<file path="config.mk">
export PLATFORM = ihp-sg13g2
export DESIGN_NAME = ahb_txn_arbiter_flat
export DESIGN_NICKNAME = d
export VERILOG_FILES = /design/src/rtl/ahb_txn_arbiter_if.sv /design/src/rtl/ahb_txn_arbiter.sv /design/src/flat_wrapper.sv
export SDC_FILE = /design/constraint.sdc
export NUM_CORES = 1
export LEC_CHECK = 0
export CAP_MARGIN = 10
export CORE_AREA = 18 18 105 108
export CTS_CLUSTER_SIZE = 4
export DETAILED_ROUTE_END_ITERATION = 8
export DIE_AREA = 0 0 123 126
export DONT_BUFFER_PORTS = 1
export GPL_TIMING_DRIVEN = 0
export PLACE_DENSITY = 0.63
export SYNTH_ARGS = -nofsm -noshare
export SYNTH_HDL_FRONTEND = slang
export SYNTH_SLANG_ARGS = --single-unit
export TNS_END_PERCENT = 100
</file>
<file path="constraint.sdc">
create_clock -name i_clk_ahb -period 1.3 [get_ports i_clk_ahb]
set_input_delay 0.13 -clock i_clk_ahb [delete_from_list [all_inputs] [get_ports i_clk_ahb]]
set_output_delay 0.13 -clock i_clk_ahb [all_outputs]
set_load 0.05 [all_outputs]
</file>
<file path="src/rtl/ahb_txn_arbiter_if.sv">
// Bundle of requester-side, master-side and status signals of ahb_txn_arbiter.
// Modport 'slave' is the arbiter's view.
// Modport 'master' is the view of the surrounding logic: the requesters and the AHB-Lite master port.
interface ahb_txn_arbiter_if #(
  parameter int NUM_REQ    = 2,
  parameter int ADDR_WIDTH = 32,
  parameter int DATA_WIDTH = 32
);
  localparam int ID_W = $clog2(NUM_REQ);

  // Requester side
  logic [NUM_REQ-1:0]            i_req_valid;
  logic [NUM_REQ-1:0]            i_req_rd0_wr1;
  logic [NUM_REQ*ADDR_WIDTH-1:0] i_req_addr;
  logic [NUM_REQ*DATA_WIDTH-1:0] i_req_wr_data;
  logic [NUM_REQ-1:0]            o_req_ready;
  logic [NUM_REQ-1:0]            o_req_rd_valid;
  logic [DATA_WIDTH-1:0]         o_req_rd_data;
  logic [ID_W-1:0]               o_grant_id;

  // AHB-Lite master transaction port
  logic                          o_m_valid;
  logic                          o_m_rd0_wr1;
  logic [ADDR_WIDTH-1:0]         o_m_addr;
  logic [DATA_WIDTH-1:0]         o_m_wr_data;
  logic                          i_m_ready;
  logic                          i_m_rd_valid;
  logic [DATA_WIDTH-1:0]         i_m_rd_data;

  // Status
  logic                          o_rsp_err;

  modport slave (
    input  i_req_valid, i_req_rd0_wr1, i_req_addr, i_req_wr_data,
    input  i_m_ready, i_m_rd_valid, i_m_rd_data,
    output o_req_ready, o_req_rd_valid, o_req_rd_data, o_grant_id,
    output o_m_valid, o_m_rd0_wr1, o_m_addr, o_m_wr_data, o_rsp_err
  );

  modport master (
    output i_req_valid, i_req_rd0_wr1, i_req_addr, i_req_wr_data,
    output i_m_ready, i_m_rd_valid, i_m_rd_data,
    input  o_req_ready, o_req_rd_valid, o_req_rd_data, o_grant_id,
    input  o_m_valid, o_m_rd0_wr1, o_m_addr, o_m_wr_data, o_rsp_err
  );
endinterface

</file>
<file path="src/rtl/ahb_txn_arbiter.sv">
// Shares one AHB-Lite master transaction port among NUM_REQ requesters.
//
// A grant is held until the master accepts it. Read responses are routed back
// to the issuing requester through an in-order tag FIFO.
//
// Arbitration policy:
//   - Macro AHB_ARB_RR_EN defined: round-robin.
//   - Macro undefined: fixed priority, requester 0 highest.
module ahb_txn_arbiter #(
  parameter int NUM_REQ    = 2,
  parameter int ADDR_WIDTH = 32,
  parameter int DATA_WIDTH = 32,
  parameter int TAG_DEPTH  = 2
) (
  input  logic             i_clk_ahb,
  input  logic             i_rstn_ahb,
  ahb_txn_arbiter_if.slave bus
);
  localparam int ID_W  = $clog2(NUM_REQ);
  localparam int PTR_W = $clog2(TAG_DEPTH);
  localparam int CNT_W = PTR_W + 1;

  typedef enum logic {ST_OPEN, ST_HELD} arb_state_e;

  arb_state_e          state_q, state_d;
  logic [ID_W-1:0]     held_id_q, held_id_d;
  logic [ID_W-1:0]     last_grant_q;
  logic [ID_W-1:0]     pick;
  logic [ID_W-1:0]     winner;
  logic                m_valid;
  logic                accept;
  logic [NUM_REQ-1:0]  eligible;

  logic [ID_W-1:0]     tag_mem [TAG_DEPTH];
  logic [PTR_W-1:0]    wr_ptr_q, rd_ptr_q;
  logic [CNT_W-1:0]    count_q;
  logic                tag_full, tag_empty;
  logic                push, pop;
  logic                rsp_err_q;

  assign tag_full  = (count_q == CNT_W'(TAG_DEPTH));
  assign tag_empty = (count_q == '0);

  // Reads need a free tag slot; writes never wait on the FIFO.
  assign eligible = bus.i_req_valid & (bus.i_req_rd0_wr1 | {NUM_REQ{~tag_full}});

`ifdef AHB_ARB_RR_EN
  logic [ID_W-1:0] rr_ptr_q;

  // Round-robin pick: first eligible requester after the last accepted one.
  always_comb begin
    logic [ID_W-1:0] idx;
    logic            found;
    // NOTE: every comb output gets a default before any branch, so no latch is inferred.
    pick  = '0;
    found = 1'b0;
    idx   = rr_ptr_q;
    for (int i = 0; i < NUM_REQ; i++) begin
      idx = (idx == ID_W'(NUM_REQ - 1)) ? '0 : idx + ID_W'(1);
      if (!found && eligible[idx]) begin
        pick  = idx;
        found = 1'b1;
      end
    end
  end

  // Pointer advances only on an accepted transfer.
  always_ff @(posedge i_clk_ahb or negedge i_rstn_ahb) begin
    if (!i_rstn_ahb)  rr_ptr_q <= ID_W'(NUM_REQ - 1);
    else if (accept)  rr_ptr_q <= winner;
  end
`else
  // Fixed priority pick: lowest-numbered eligible requester.
  always_comb begin
    logic found;
    // NOTE: every comb output gets a default before any branch, so no latch is inferred.
    pick  = '0;
    found = 1'b0;
    for (int i = 0; i < NUM_REQ; i++) begin
      if (!found && eligible[i]) begin
        pick  = ID_W'(i);
        found = 1'b1;
      end
    end
  end
`endif

  // Arbitration state register and held requester id.
  always_ff @(posedge i_clk_ahb or negedge i_rstn_ahb) begin
    if (!i_rstn_ahb) begin
      state_q   <= ST_OPEN;
      held_id_q <= '0;
    end else begin
      // NOTE: non-blocking assignments keep every register sampling pre-edge values.
      state_q   <= state_d;
      held_id_q <= held_id_d;
    end
  end

  // Next state: hold a stalled grant; release it on accept or if the requester drops valid.
  always_comb begin
    state_d   = state_q;
    held_id_d = held_id_q;
    case (state_q)
      ST_OPEN: begin
        if (m_valid && !bus.i_m_ready) begin
          state_d   = ST_HELD;
          held_id_d = winner;
        end
      end
      ST_HELD: begin
        if (accept || !bus.i_req_valid[held_id_q]) state_d = ST_OPEN;
      end
      default: state_d = ST_OPEN;
    endcase
  end

  // Outputs: winner selection, master payload mux, ready strobe and grant id.
  always_comb begin
    winner  = (state_q == ST_HELD) ? held_id_q : pick;
    m_valid = (state_q == ST_HELD) ? eligible[held_id_q] : |eligible;
    accept  = m_valid & bus.i_m_ready;

    bus.o_m_valid   = m_valid;
    bus.o_m_rd0_wr1 = m_valid & bus.i_req_rd0_wr1[winner];
    bus.o_m_addr    = m_valid ? bus.i_req_addr[winner*ADDR_WIDTH +: ADDR_WIDTH] : '0;
    bus.o_m_wr_data = m_valid ? bus.i_req_wr_data[winner*DATA_WIDTH +: DATA_WIDTH] : '0;

    bus.o_req_ready = '0;
    if (accept) bus.o_req_ready[winner] = 1'b1;

    bus.o_grant_id  = m_valid ? winner : last_grant_q;
  end

  // Remember the last winner so the grant id holds while idle.
  always_ff @(posedge i_clk_ahb or negedge i_rstn_ahb) begin
    if (!i_rstn_ahb)   last_grant_q <= '0;
    else if (m_valid)  last_grant_q <= winner;
  end

  assign push = accept & ~bus.i_req_rd0_wr1[winner];
  assign pop  = bus.i_m_rd_valid & ~tag_empty;

  // Response routing: the FIFO head names the requester that owns the returning read.
  always_comb begin
    bus.o_req_rd_valid = '0;
    if (pop) bus.o_req_rd_valid[tag_mem[rd_ptr_q]] = 1'b1;
    bus.o_req_rd_data  = bus.i_m_rd_valid ? bus.i_m_rd_data : '0;
  end

  // Tag storage: an entry is only read after it has been written.
  // NOTE: storage arrays are not reset; the pointers and count alone define validity.
  always_ff @(posedge i_clk_ahb) begin
    if (push) tag_mem[wr_ptr_q] <= winner;
  end

  // FIFO pointers, occupancy and sticky orphan-response flag.
  always_ff @(posedge i_clk_ahb or negedge i_rstn_ahb) begin
    if (!i_rstn_ahb) begin
      wr_ptr_q  <= '0;
      rd_ptr_q  <= '0;
      count_q   <= '0;
      rsp_err_q <= 1'b0;
    end else begin
      if (push) wr_ptr_q <= wr_ptr_q + PTR_W'(1);
      if (pop)  rd_ptr_q <= rd_ptr_q + PTR_W'(1);
      case ({push, pop})
        2'b10:   count_q <= count_q + CNT_W'(1);
        2'b01:   count_q <= count_q - CNT_W'(1);
        default: count_q <= count_q;
      endcase
      if (bus.i_m_rd_valid && tag_empty) rsp_err_q <= 1'b1;
    end
  end

  assign bus.o_rsp_err = rsp_err_q;

endmodule

</file>
<file path="src/flat_wrapper.sv">
// flat-port wrapper written by rule: the top's interface ports become plain ports
module ahb_txn_arbiter_flat 
#(
  parameter int NUM_REQ    = 2,
  parameter int ADDR_WIDTH = 32,
  parameter int DATA_WIDTH = 32,
  parameter int TAG_DEPTH  = 2
)
  (i_clk_ahb, i_rstn_ahb, bus_i_req_valid, bus_i_req_rd0_wr1, bus_i_req_addr, bus_i_req_wr_data, bus_i_m_ready, bus_i_m_rd_valid, bus_i_m_rd_data, bus_o_req_ready, bus_o_req_rd_valid, bus_o_req_rd_data, bus_o_grant_id, bus_o_m_valid, bus_o_m_rd0_wr1, bus_o_m_addr, bus_o_m_wr_data, bus_o_rsp_err);
  ahb_txn_arbiter_if #(.NUM_REQ(NUM_REQ), .ADDR_WIDTH(ADDR_WIDTH), .DATA_WIDTH(DATA_WIDTH)) bus_i ();
  input  logic i_clk_ahb;
  input  logic i_rstn_ahb;
  input wire logic [$bits(bus_i.i_req_valid)-1:0] bus_i_req_valid;
  input wire logic [$bits(bus_i.i_req_rd0_wr1)-1:0] bus_i_req_rd0_wr1;
  input wire logic [$bits(bus_i.i_req_addr)-1:0] bus_i_req_addr;
  input wire logic [$bits(bus_i.i_req_wr_data)-1:0] bus_i_req_wr_data;
  input wire logic [$bits(bus_i.i_m_ready)-1:0] bus_i_m_ready;
  input wire logic [$bits(bus_i.i_m_rd_valid)-1:0] bus_i_m_rd_valid;
  input wire logic [$bits(bus_i.i_m_rd_data)-1:0] bus_i_m_rd_data;
  output wire logic [$bits(bus_i.o_req_ready)-1:0] bus_o_req_ready;
  output wire logic [$bits(bus_i.o_req_rd_valid)-1:0] bus_o_req_rd_valid;
  output wire logic [$bits(bus_i.o_req_rd_data)-1:0] bus_o_req_rd_data;
  output wire logic [$bits(bus_i.o_grant_id)-1:0] bus_o_grant_id;
  output wire logic [$bits(bus_i.o_m_valid)-1:0] bus_o_m_valid;
  output wire logic [$bits(bus_i.o_m_rd0_wr1)-1:0] bus_o_m_rd0_wr1;
  output wire logic [$bits(bus_i.o_m_addr)-1:0] bus_o_m_addr;
  output wire logic [$bits(bus_i.o_m_wr_data)-1:0] bus_o_m_wr_data;
  output wire logic [$bits(bus_i.o_rsp_err)-1:0] bus_o_rsp_err;
  assign bus_i.i_req_valid = bus_i_req_valid;
  assign bus_i.i_req_rd0_wr1 = bus_i_req_rd0_wr1;
  assign bus_i.i_req_addr = bus_i_req_addr;
  assign bus_i.i_req_wr_data = bus_i_req_wr_data;
  assign bus_i.i_m_ready = bus_i_m_ready;
  assign bus_i.i_m_rd_valid = bus_i_m_rd_valid;
  assign bus_i.i_m_rd_data = bus_i_m_rd_data;
  assign bus_o_req_ready = bus_i.o_req_ready;
  assign bus_o_req_rd_valid = bus_i.o_req_rd_valid;
  assign bus_o_req_rd_data = bus_i.o_req_rd_data;
  assign bus_o_grant_id = bus_i.o_grant_id;
  assign bus_o_m_valid = bus_i.o_m_valid;
  assign bus_o_m_rd0_wr1 = bus_i.o_m_rd0_wr1;
  assign bus_o_m_addr = bus_i.o_m_addr;
  assign bus_o_m_wr_data = bus_i.o_m_wr_data;
  assign bus_o_rsp_err = bus_i.o_rsp_err;
  ahb_txn_arbiter #(.NUM_REQ(NUM_REQ), .ADDR_WIDTH(ADDR_WIDTH), .DATA_WIDTH(DATA_WIDTH), .TAG_DEPTH(TAG_DEPTH)) u_core (.i_clk_ahb(i_clk_ahb), .i_rstn_ahb(i_rstn_ahb), .bus(bus_i));
endmodule
</file>
==> results.rst, run 1 <==
.. list-table::
   :header-rows: 1

   * - Metric
     - Value
   * - Power per standard cell area
     - about 1400 nW/um^2
   * - Final HPWL DP
     - 11410 um
   * - Inserted Diodes
     - 0
   * - Synth area leaders
     - nand2_1 (29%), a21oi_1 (19%), dfrbpq_1 (15%)
   * - Post-synthesis instance total
     - 328
   * - Area growth from synthesis to final layout
     - 77.05%
   * - CP max-delay cell
     - a21oi_2
   * - Total of buffers placed on input and output ports
     - 0
   * - Crit. End Element
     - output port
   * - Post-detailed-routing wire length
     - 14260 um
   * - Number of nets in the final layout
     - 562
   * - Worst Setup Start Kind
     - flop
   * - Routed vias/inst
     - ~6.2
   * - Hold bufs inserted after CTS
     - 0
   * - Critical Path AT
     - 1.42 ns
   * - Tightest Pin Transition
     - 0.7384 ns
   * - Placement Rows
     - 23
   * - Weighted congestion at the end of routability-driven global placement
     - approximately 0.63
   * - Time the final worst path needs with I/O delays and setup
     - 1.548 ns
   * - Post-synth top area share
     - 29.34%
   * - Setup repair after global routing missed its margin
     - true
   * - Cells along the critical path
     - nand2b_1, o21ai_1, buf_2, a21oi_2, buf_8, buf_16, buf_8, buf_16, nand2_1, a21oi_2
   * - Setup Crit Path Kind
     - flop to output port
   * - Cell area after layout
     - 5824 um^2
   * - Unique masters post-synth
     - 28
   * - Clock buffers created by TritonCTS
     - 3
   * - Post-layout util
     - approximately 78%
   * - Warning count from the yosys run
     - 1
   * - Number of sinks on the clock net
     - 10
   * - Root Driver
     - buf_4
   * - Number of levels the H-tree was split into
     - 1
   * - All-Layer GR Usage
     - 11.52%
   * - Category of cells accounting for the largest share of critical-path delay
     - compound AO/OA/AOI/OAI gates
   * - Worst EP required
     - 1.17 ns
   * - Area enclosed by the die boundary
     - 15500 um^2
   * - Wire length per cell
     - 36.38 um
   * - Count of fill cells added during filler insertion
     - between 300 and 400
   * - Worst voltage drop across the vdd grid
     - 14.15 mV
   * - Post-synthesis cell area
     - 3290 um^2
   * - Number of hold violations in the final report
     - 0
   * - Pins over their fanout limit
     - 0
   * - Outcome
     - complete, but fails checks
   * - Core area
     - 7512 um^2
   * - Global-route wire length before repair
     - between 15000 and 20000 um
   * - TritonCTS clock tree
     - done
   * - Avg Synthesized Cell Area
     - between 10 and 15 um^2
   * - Min-delay worst type
     - input port to async pin
   * - Setup-violating endpoint count in the final report
     - 69
   * - Fraction of final layout cells with drive strength greater than 1
     - 55.61%
   * - DRC Markers
     - 0
   * - Tap cells
     - 0
   * - Vias
     - 2433
   * - Maximum number of pins on one net before global-route repair
     - 11
   * - Clock latency on the worst-skew pair
     - ~0.17 ns
   * - Via count of the first global-routing pass
     - roughly 2400
   * - I/O Pins
     - 272
   * - Global route overflow
     - 0
   * - Failing checks
     - negative setup slack
   * - Post-CTS clock slew at the launch and capture registers of the worst setup and hold paths
     - 0.04 ns
   * - Normalized max-slew margin
     - 70.55%
   * - Top achievable clock speed
     - ~0.65 GHz
   * - Maximum buffer depth of the clock tree
     - 2
   * - Overall die height
     - 126 um
   * - Worst-path fanout max
     - 8
   * - First-iteration detailed-routing DRC count
     - roughly 130
   * - Share of synthesized area occupied by flip-flops and latches
     - 14.89%
   * - Initial standard-cell utilization of the core
     - a little over two fifths
   * - Antenna viol nets, final
     - 0
   * - Power after layout
     - 8217 uW
   * - Number of register bits inferred by synthesis
     - 10
   * - Setup slack after placement
     - -0.5829 ns
   * - Worst Path Buf+Inv
     - 5
   * - DRT Pass-1 Iters
     - 4
   * - Instance area after placement
     - 3816 um^2
   * - Max-cap violation count
     - 0
   * - Leakage Power
     - between 0.15 and 0.2 uW
   * - Biggest area consumer among synthesized cells
     - nand2_1
   * - Launching instance or port of the critical path
     - u_core.count_q[0]
   * - Count of final max-slew check failures
     - 0
   * - Worst Slack Setup Final
     - -0.2479 ns
   * - Floorplan die width
     - 123 um
   * - Portion of the clock cycle consumed by the worst path in the final layout
     - 119.1%
   * - Delay contributed by the slowest stage of the critical path
     - 0.24 ns
   * - Antenna violations before repair
     - 0
   * - Clock Skews
     - 0.002587 ns
   * - Launch point of the worst reg-to-reg path
     - u_core.count_q[0]
-- worst paths after layout --
| path | to | slack, ns | cells past startpoint |
|---|---|---|---|
| max in group asynchronous | u_core.held_id_q | 1.22 | 0 |
| worst min-delay path | u_core.rd_ptr_q | 0.06 | 0 |
| worst max register to register | u_core.last_grant_q | -0.24 | 5 |
| min in group i_clk_ahb | u_core.wr_ptr_q | 0.14 | 2 |
| worst max-delay path | bus_o_m_wr_data[19] | -0.25 | 10 |
| worst min register to register | u_core.wr_ptr_q | 0.30 | 1 |
-- timing repair --
action | CTS | global route
setup buffers | 32 | 6
endpoints found under the setup margin | 73 | 74
pin swaps | 112 | 62
resized for setup | 200 | 31
-- registers in the layout, indices dropped and copies added (netlist names) --
signal / cells
u_core.bus.o_rsp_err: 1
u_core.count_q: 2
u_core.held_id_q: 1
u_core.last_grant_q: 1
u_core.rd_ptr_q: 1
u_core.state_q: 1
u_core.tag_mem: 2
u_core.wr_ptr_q: 1
-- layer usage --
metal | global-route usage (%) | vias up | wire length [um]
Metal1 | - | 1210 | -
Metal2 | 31.50 | 1165 | 8226
Metal3 | 16.61 | 58 | 5746
Metal4 | 0.09236 | 0 | 287
Metal5 | 0 | - | 0
-- Yosys cell counts --
cell type	instances
xor2_1	1
buf_16	1
buf_1	12
a22oi_1	2
a21oi_1	69
buf_4	3
nor2b_1	1
and4_1	1
mux2_1	5
buf_2	6
and2_1	35
a221oi_1	3
nand3_1	2
and3_1	1
nor4_1	1
inv_1	11
dfrbpq_1	10
xnor2_1	2
nor2_1	7
a21o_1	4
nand2b_1	1
buf_8	4
o21ai_1	7
nor2b_2	1
tiehi	1
nand2b_2	1
nand2_1	133
nand4_1	3
-- layout make-up --
| cell class | count | area, um^2 | share of cell area (%) |
|---|---|---|---|
| inverter | 11 | 72.58 | 1.246 |
| timing repair buffer | 63 | 1424 | 24.45 |
| buffer | 23 | 693.1 | 11.90 |
| sequential | 10 | 495.3 | 8.505 |
| clock buffer | 3 | 43.55 | 0.7477 |
| tie | 2 | 14.52 | 0.2492 |
| multi-input combinational | 280 | 3081 | 52.90 |
-- cell families after synthesis --
family | count (synthesis) | share of synthesized area (%)
and+or+nand+nor | 187 | 44.62
AOI/OAI and AO/OA | 85 | 24.49
buffers and inverters | 37 | 11.69
DFF | 10 | 14.89
muxes | 5 | 2.758
xor gates and xnor gates | 3 | 1.324
other | 1 | 0.2206
-- layout by cell type, fill, tap and decap left out, types with 4 or more instances in the layout --
cell type / n
nand2_1: 51
buf_8: 15
nand2_2: 82
buf_2: 8
a21oi_2: 67
mux2_1: 5
buf_16: 32
o21ai_1: 7
inv_1: 10
buf_4: 5
and2_1: 35
buf_1: 29
dfrbpq_1: 7
nor2_1: 4
a21o_1: 4
-- through the flow --
stage               std cells  hold slack [ns]  setup TNS (ns)
floorplan                 329           0.2270         -0.1463
global placement          329           0.2306          -14.03
detailed placement        352           0.2300          -27.65
CTS                       385          0.05930          -11.88
global route              392          0.04869          -19.47
finish                    392          0.05608          -13.73
-- report_power, final --
group          switching, uW  internal [uW]
logic                   4100           3290
registers               70.4            599
clock network           64.1           84.6
total                   4240           3980
Power figures use the tool's default switching activity.
==> run 2: changes to the inputs <==
- SETUP_SLACK_MARGIN: default -> 0.05
==> results.rst, run 2 (synthesized netlist as in run 1, its figures left out) <==
.. list-table::
   :header-rows: 1

   * - Metric
     - Value
   * - Tap cells
     - 0 (unchanged)
   * - Crit. End Element
     - flop (was output port)
   * - Routed vias/inst
     - 6.291 (was 6.207)
   * - Clock latency on the worst-skew pair
     - 0.17 ns (about the same)
   * - Floorplan die width
     - 123 um (unchanged)
   * - Inserted Diodes
     - 0 (unchanged)
   * - Number of nets in the final layout
     - 576 (was 562)
   * - Maximum number of pins on one net before global-route repair
     - 11 (unchanged)
   * - Hold bufs inserted after CTS
     - 0 (unchanged)
   * - Area enclosed by the die boundary
     - 15500 um^2 (unchanged)
   * - Clock Skews
     - 0.003780 ns (was 0.002587 ns)
   * - Placed Cells
     - 351 (was 352)
   * - Final std cells w/o fill
     - 406 (was 392)
   * - Worst Setup Start Kind
     - flop (unchanged)
   * - Root Driver
     - buf_4 (unchanged)
   * - Commonest non-fill, non-tap cell in the layout
     - nand2_2 (unchanged)
   * - Post-detailed-routing wire length
     - 15390 um (was 14260 um)
   * - Number of hold violations in the final report
     - 0 (unchanged)
   * - TritonCTS clock tree
     - done (unchanged)
   * - Max-cap violation count
     - 0 (unchanged)
   * - Overall die height
     - 126 um (unchanged)
   * - Post-CTS clock slew at the launch and capture registers of the worst setup and hold paths
     - 0.04 ns (about the same)
   * - Count of final max-slew check failures
     - 0 (unchanged)
   * - Count of fill cells added during filler insertion
     - 252 (was 301)
   * - Critical Path AT
     - 1.48 ns (was 1.42 ns)
   * - Normalized max-slew margin
     - 69.05% (was 70.55%)
   * - Total of buffers placed on input and output ports
     - 0 (unchanged)
   * - First-iteration detailed-routing DRC count
     - 199 (was 133)
   * - Global route overflow
     - 0 (unchanged)
   * - Top achievable clock speed
     - 0.6144 GHz (was 0.6460 GHz)
   * - Setup Crit Path Kind
     - flop to flop (was flop to output port)
   * - Worst voltage drop across the vdd grid
     - 17.45 mV (was 14.15 mV)
   * - All-Layer GR Usage
     - 12.53% (was 11.52%)
   * - Placement Rows
     - 23 (unchanged)
   * - Wire length per cell
     - 37.91 um (was 36.38 um)
   * - Min-delay worst type
     - input port to async pin (unchanged)
   * - Maximum buffer depth of the clock tree
     - 2 (unchanged)
   * - Global-route wire length before repair
     - 21260 um (was 19760 um)
   * - DRC Markers
     - 0 (unchanged)
   * - Worst-path fanout max
     - 4 (was 8)
   * - Setup slack after placement
     - -0.7745 ns (was -0.5829 ns)
   * - Number of levels the H-tree was split into
     - 1 (unchanged)
   * - Fraction of final layout cells with drive strength greater than 1
     - 57.39% (was 55.61%)
   * - Commonest cells after routing, fill and taps aside
     - nand2_2 (88), a21oi_2 (67), nand2_1 (45) (was nand2_2 (82), a21oi_2 (67), nand2_1 (51))
   * - DRT Pass-1 Iters
     - 4 (unchanged)
   * - Initial standard-cell utilization of the core
     - 43.79% (unchanged)
   * - Vias
     - 2554 (was 2433)
   * - Failing checks
     - negative setup slack (unchanged)
   * - Final HPWL DP
     - 11430 um (was 11410 um)
   * - Setup-violating endpoint count in the final report
     - 76 (was 69)
   * - Largest registers
     - u_core.count_q x2, u_core.tag_mem x2 (unchanged)
   * - Hold Slack
     - 0.05634 ns (was 0.05608 ns)
   * - Weighted congestion at the end of routability-driven global placement
     - 0.6323 (was 0.6282)
   * - Tightest Pin Transition
     - 0.7760 ns (was 0.7384 ns)
   * - Pins over their fanout limit
     - 0 (unchanged)
   * - Setup repair after global routing missed its margin
     - true (unchanged)
   * - Time the final worst path needs with I/O delays and setup
     - 1.628 ns (was 1.548 ns)
   * - Portion of the clock cycle consumed by the worst path in the final layout
     - 125.2% (was 119.1%)
   * - Antenna violations before repair
     - 0 (unchanged)
   * - I/O Pins
     - 272 (unchanged)
   * - Setup TNS after final layout
     - -17.53 ns (was -13.73 ns)
   * - Antenna viol nets, final
     - 0 (unchanged)
   * - Instance area after placement
     - 3975 um^2 (was 3816 um^2)
   * - Worst Slack Setup Final
     - -0.3277 ns (was -0.2479 ns)
   * - Leakage Power
     - 0.1747 uW (was 0.1829 uW)
   * - Number of sinks on the clock net
     - 10 (unchanged)
   * - Clock buffers created by TritonCTS
     - 3 (unchanged)
   * - Core area
     - 7512 um^2 (unchanged)
   * - Outcome
     - complete, but fails checks (unchanged)
   * - Area growth from synthesis to final layout
     - 90.07% (was 77.05%)
   * - Cell area after layout
     - 6252 um^2 (was 5824 um^2)
   * - Via count of the first global-routing pass
     - 2518 (was 2355)
   * - Power per standard cell area
     - 1420 nW/um^2 (was 1411 nW/um^2)
   * - Worst EP required
     - 1.15 ns (was 1.17 ns)
-- run 2: path summary, 6_finish.rpt --
path                                    from  slack, ns  depth (start not counted)                  end
min reg2reg                  u_core.rd_ptr_q       0.29                          1      u_core.rd_ptr_q
max reg2reg                u_core.count_q[0]      -0.33                          5  u_core.last_grant_q
max                        u_core.count_q[0]      -0.33                          5  u_core.last_grant_q
min in group i_clk_ahb         bus_i_m_ready       0.14                          2      u_core.wr_ptr_q
min                               i_rstn_ahb       0.06                          0    u_core.count_q[0]
max in group asynchronous         i_rstn_ahb       1.22                          0    u_core.count_q[1]
-- run 2: report_power, final --
part | internal (uW) | switching (uW)
combinational | 3760 | 4300
sequential | 599 | 72.1
clock | 84.6 | 64.3
total | 4440 | 4440
-- run 2: stage by stage --
step           total power [uW]  utilization [%]
6_report                   8876            83.24
2_1_floorplan              4739                -
5_1_grt                    9187            83.24
3_5_place_dp               5403            52.92
4_1_cts                    8308            79.30
3_3_place_gp               5225            50.80
-- run 2: worst max-delay path, cell delays in order (launching register included) --
cell and delay, ns:
dfrbpq_2 0.20, nand2b_1 0.12, o21ai_1 0.17, buf_2 0.15, o21ai_1 0.06, a221oi_1 0.62
-- run 2: per-layer routing --
layer	GRT usage, %	wire length (um)
Metal2	34.45	8397
Metal3	17.58	6245
Metal4	0.5850	747
Metal5	0	0
-- run 2: timing repair --
item	CTS	global route
resized for setup	196	35
endpoints found under the hold margin	0	0
pin swaps	114	53
setup buffers	48	16
setup endpoints to repair	73	76
-- run 2: cell type report --
type	count	area (um^2)	area share [%]
Inverter	11	88.91	1.422
Sequential cell	10	495.3	7.922
Buffer	24	849.1	13.58
Tie cell	2	14.52	0.2322
Clock buffer	3	43.55	0.6965
Timing Repair Buffer	76	1658	26.52
Multi-Input combinational cell	280	3103	49.62
==> run 3: changes to the inputs <==
- CAP_MARGIN: 10 -> 20
- CORE_AREA: 18 18 105 108 -> 18 18 113 116
- DIE_AREA: 0 0 123 126 -> 0 0 131 134
- PLACE_DENSITY: 0.63 -> 0.61
==> results.rst, run 3 (synthesized netlist as in run 1, its figures left out) <==
.. list-table::
   :header-rows: 1

   * - Metric
     - Value
   * - Post-CTS clock slew at the launch and capture registers of the worst setup and hold paths
     - 0.04 ns (about the same)
   * - Root Driver
     - buf_4 (unchanged)
   * - Maximum number of pins on one net before global-route repair
     - 11 (unchanged)
   * - Clock buffers created by TritonCTS
     - 3 (unchanged)
   * - Time the final worst path needs with I/O delays and setup
     - 1.620 ns (was 1.628 ns)
   * - Sw Ratio
     - 52.95% (was 49.98%)
   * - Critical Path AT
     - 1.49 ns (was 1.48 ns)
   * - Min-delay worst type
     - input port to async pin (unchanged)
   * - Clock latency on the worst-skew pair
     - 0.17 ns (about the same)
   * - Total of buffers placed on input and output ports
     - 0 (unchanged)
   * - Failing checks
     - negative setup slack (unchanged)
   * - Global route overflow
     - 0 (unchanged)
   * - Relative contribution of sequential cells to total power
     - 8.3% (was 7.6%)
   * - Instance area after placement
     - 3983 um^2 (was 3975 um^2)
   * - Setup-violating endpoint count in the final report
     - 73 (was 76)
   * - Crit. End Element
     - output port (was flop)
   * - Count of fill cells added during filler insertion
     - 448 (was 252)
   * - Worst Path Buf+Inv
     - 5 (was 1)
   * - Tap cells
     - 0 (unchanged)
   * - Power per standard cell area
     - 1404 nW/um^2 (was 1420 nW/um^2)
   * - Setup Crit Path Kind
     - flop to output port (was flop to flop)
   * - Post-detailed-routing wire length
     - 14350 um (was 15390 um)
   * - Normalized max-slew margin
     - 70.28% (was 69.05%)
   * - Antenna violations before repair
     - 0 (unchanged)
   * - DR top layer
     - Metal5 (was Metal4)
   * - Overall die height
     - 134 um (was 126 um)
   * - DRT Pass-1 Iters
     - 4 (unchanged)
   * - Placement Rows
     - 25 (was 23)
   * - Tightest Pin Transition
     - 0.7452 ns (was 0.7760 ns)
   * - Vias
     - 2363 (was 2554)
   * - Area growth from synthesis to final layout
     - 73.91% (was 90.07%)
   * - Placed Cells
     - 352 (was 351)
   * - Detailed-routing wirelength on Metal2
     - 7990 um (was 8397 um)
   * - Floorplan die width
     - 131 um (was 123 um)
   * - Final std cells w/o fill
     - 393 (was 406)
   * - Wire length per cell
     - 36.50 um (was 37.91 um)
   * - Portion of the clock cycle consumed by the worst path in the final layout
     - 124.6% (was 125.2%)
   * - Number of hold violations in the final report
     - 0 (unchanged)
   * - Initial standard-cell utilization of the core
     - 36.81% (was 43.79%)
   * - Slack of the worst reg-to-reg path
     - -0.27 ns (was -0.33 ns)
   * - Worst EP required
     - 1.17 ns (was 1.15 ns)
   * - Routed vias/inst
     - 6.013 (was 6.291)
   * - Weighted congestion at the end of routability-driven global placement
     - 0.6279 (was 0.6323)
   * - Worst voltage drop across the vdd grid
     - 18.20 mV (was 17.45 mV)
   * - First-iteration detailed-routing DRC count
     - 134 (was 199)
   * - Setup repair after global routing missed its margin
     - true (unchanged)
   * - Maximum buffer depth of the clock tree
     - 2 (unchanged)
   * - Core area
     - 8936 um^2 (was 7512 um^2)
   * - Largest registers
     - u_core.count_q x2, u_core.tag_mem x2 (unchanged)
   * - Delay contributed by the slowest stage of the critical path
     - 0.22 ns (was 0.62 ns)
   * - Leakage Power
     - 0.2717 uW (was 0.1747 uW)
   * - Number of sinks on the clock net
     - 10 (unchanged)
   * - Global-route wire length before repair
     - 19550 um (was 21260 um)
   * - Routed wl Metal4
     - 362 um (was 747 um)
   * - Inserted Diodes
     - 0 (unchanged)
   * - Area enclosed by the die boundary
     - 17550 um^2 (was 15500 um^2)
   * - Number of levels the H-tree was split into
     - 1 (unchanged)
   * - Count of final max-slew check failures
     - 0 (unchanged)
   * - Cell area after layout
     - 5721 um^2 (was 6252 um^2)
   * - Routed length on Metal3
     - 5990 um (was 6245 um)
   * - I/O Pins
     - 272 (unchanged)
   * - Max-cap violation count
     - 0 (unchanged)
   * - Category of cells accounting for the largest share of critical-path delay
     - buffers and inverters (was compound AO/OA/AOI/OAI gates)
   * - Clock Skews
     - 0.004410 ns (was 0.003780 ns)
   * - Commonest non-fill, non-tap cell in the layout
     - nand2_2 (unchanged)
   * - Combinational fraction of design power
     - 89.7% (was 90.8%)
   * - Setup slack after placement
     - -0.7692 ns (was -0.7745 ns)
   * - All-Layer GR Usage
     - 10.18% (was 12.53%)
   * - Antenna viol nets, final
     - 0 (unchanged)
   * - Outcome
     - complete, but fails checks (unchanged)
   * - TritonCTS clock tree
     - done (unchanged)
   * - DRC Markers
     - 0 (unchanged)
   * - Commonest cells after routing, fill and taps aside
     - nand2_2 (89), a21oi_2 (67), nand2_1 (44) (was nand2_2 (88), a21oi_2 (67), nand2_1 (45))
   * - Number of nets in the final layout
     - 563 (was 576)
   * - Pins over their fanout limit
     - 0 (unchanged)
   * - Fraction of final layout cells with drive strength greater than 1
     - 57.25% (was 57.39%)
   * - Sw power
     - 4254 uW (was 4436 uW)
   * - Top achievable clock speed
     - 0.6171 GHz (was 0.6144 GHz)
   * - Int Power
     - 3780 uW (was 4440 uW)
   * - Worst-path fanout max
     - 8 (was 4)
   * - Clock power share
     - 2.0% (was 1.7%)
   * - CP max-delay cell
     - a221oi_1 (unchanged)
   * - Via count of the first global-routing pass
     - 2407 (was 2518)
   * - Cells along the critical path
     - nor2b_2, a221oi_1, buf_1, nor2_2, buf_8, buf_16, buf_2, buf_4, a21oi_2 (was nand2b_1, o21ai_1, buf_2, o21ai_1, a221oi_1)
   * - Worst Setup Start Kind
     - flop (unchanged)
   * - Worst Slack Setup Final
     - -0.3204 ns (was -0.3277 ns)
   * - Final HPWL DP
     - 11230 um (was 11430 um)
-- run 3: final cells by class --
class | instances | area [um^2] | share of cell area, %
Inverter | 11 | 88.91 | 1.554
Buffer | 24 | 673.1 | 11.77
Timing Repair Buffer | 63 | 1299 | 22.71
Sequential cell | 10 | 495.3 | 8.658
Multi-Input combinational cell | 280 | 3106 | 54.30
Clock buffer | 3 | 43.55 | 0.7612
Tie cell | 2 | 14.52 | 0.2537
-- run 3: power by group through the flow --
stage | clock network [uW] | registers (uW) | logic (uW)
finish | 157 | 671 | 7210
global route | 174 | 681 | 7520
floorplan | 0 | 655 | 4080
global placement | 0 | 674 | 4550
detailed placement | 0 | 674 | 4740
CTS | 157 | 665 | 6590
-- run 3: per-layer routing --
metal	GRT usage, %	vias up
Metal1	-	1210
Metal2	27.45	1093
Metal3	15.04	58
Metal4	0	2
Metal5	0	-
-- run 3: timing repair --
action,CTS,global route
gates resized for setup,162,40
setup endpoints to repair,73,76
setup buffers,30,13
pin swaps,67,66
cloned,0,0
hold buffers,0,0
-- run 3: path summary, 6_finish.rpt --
| path | start | endpoint | depth (start not counted) |
|---|---|---|---|
| max | u_core.count_q[1] | bus_o_m_wr_data[18] | 9 |
| min | i_rstn_ahb | u_core.last_grant_q | 0 |
| max reg2reg | u_core.count_q[0] | u_core.last_grant_q | 5 |
| min reg2reg | u_core.wr_ptr_q | u_core.wr_ptr_q | 1 |
| max in group asynchronous | i_rstn_ahb | u_core.wr_ptr_q | 0 |
| min in group i_clk_ahb | bus_i_m_ready | u_core.held_id_q | 2 |
-- run 3: per-stage QoR --
step	TNS [ns]	utilization (%)	hold WS, ns	power (uW)
floorplan	-0.1855	-	0.2270	4739
global placement	-10.83	42.70	0.2310	5224
detailed placement	-34.46	44.57	0.2300	5416
CTS	-13.83	59.49	0.05499	7414
global route	-23.31	64.02	0.04384	8372
finish	-17.68	64.02	0.05188	8034
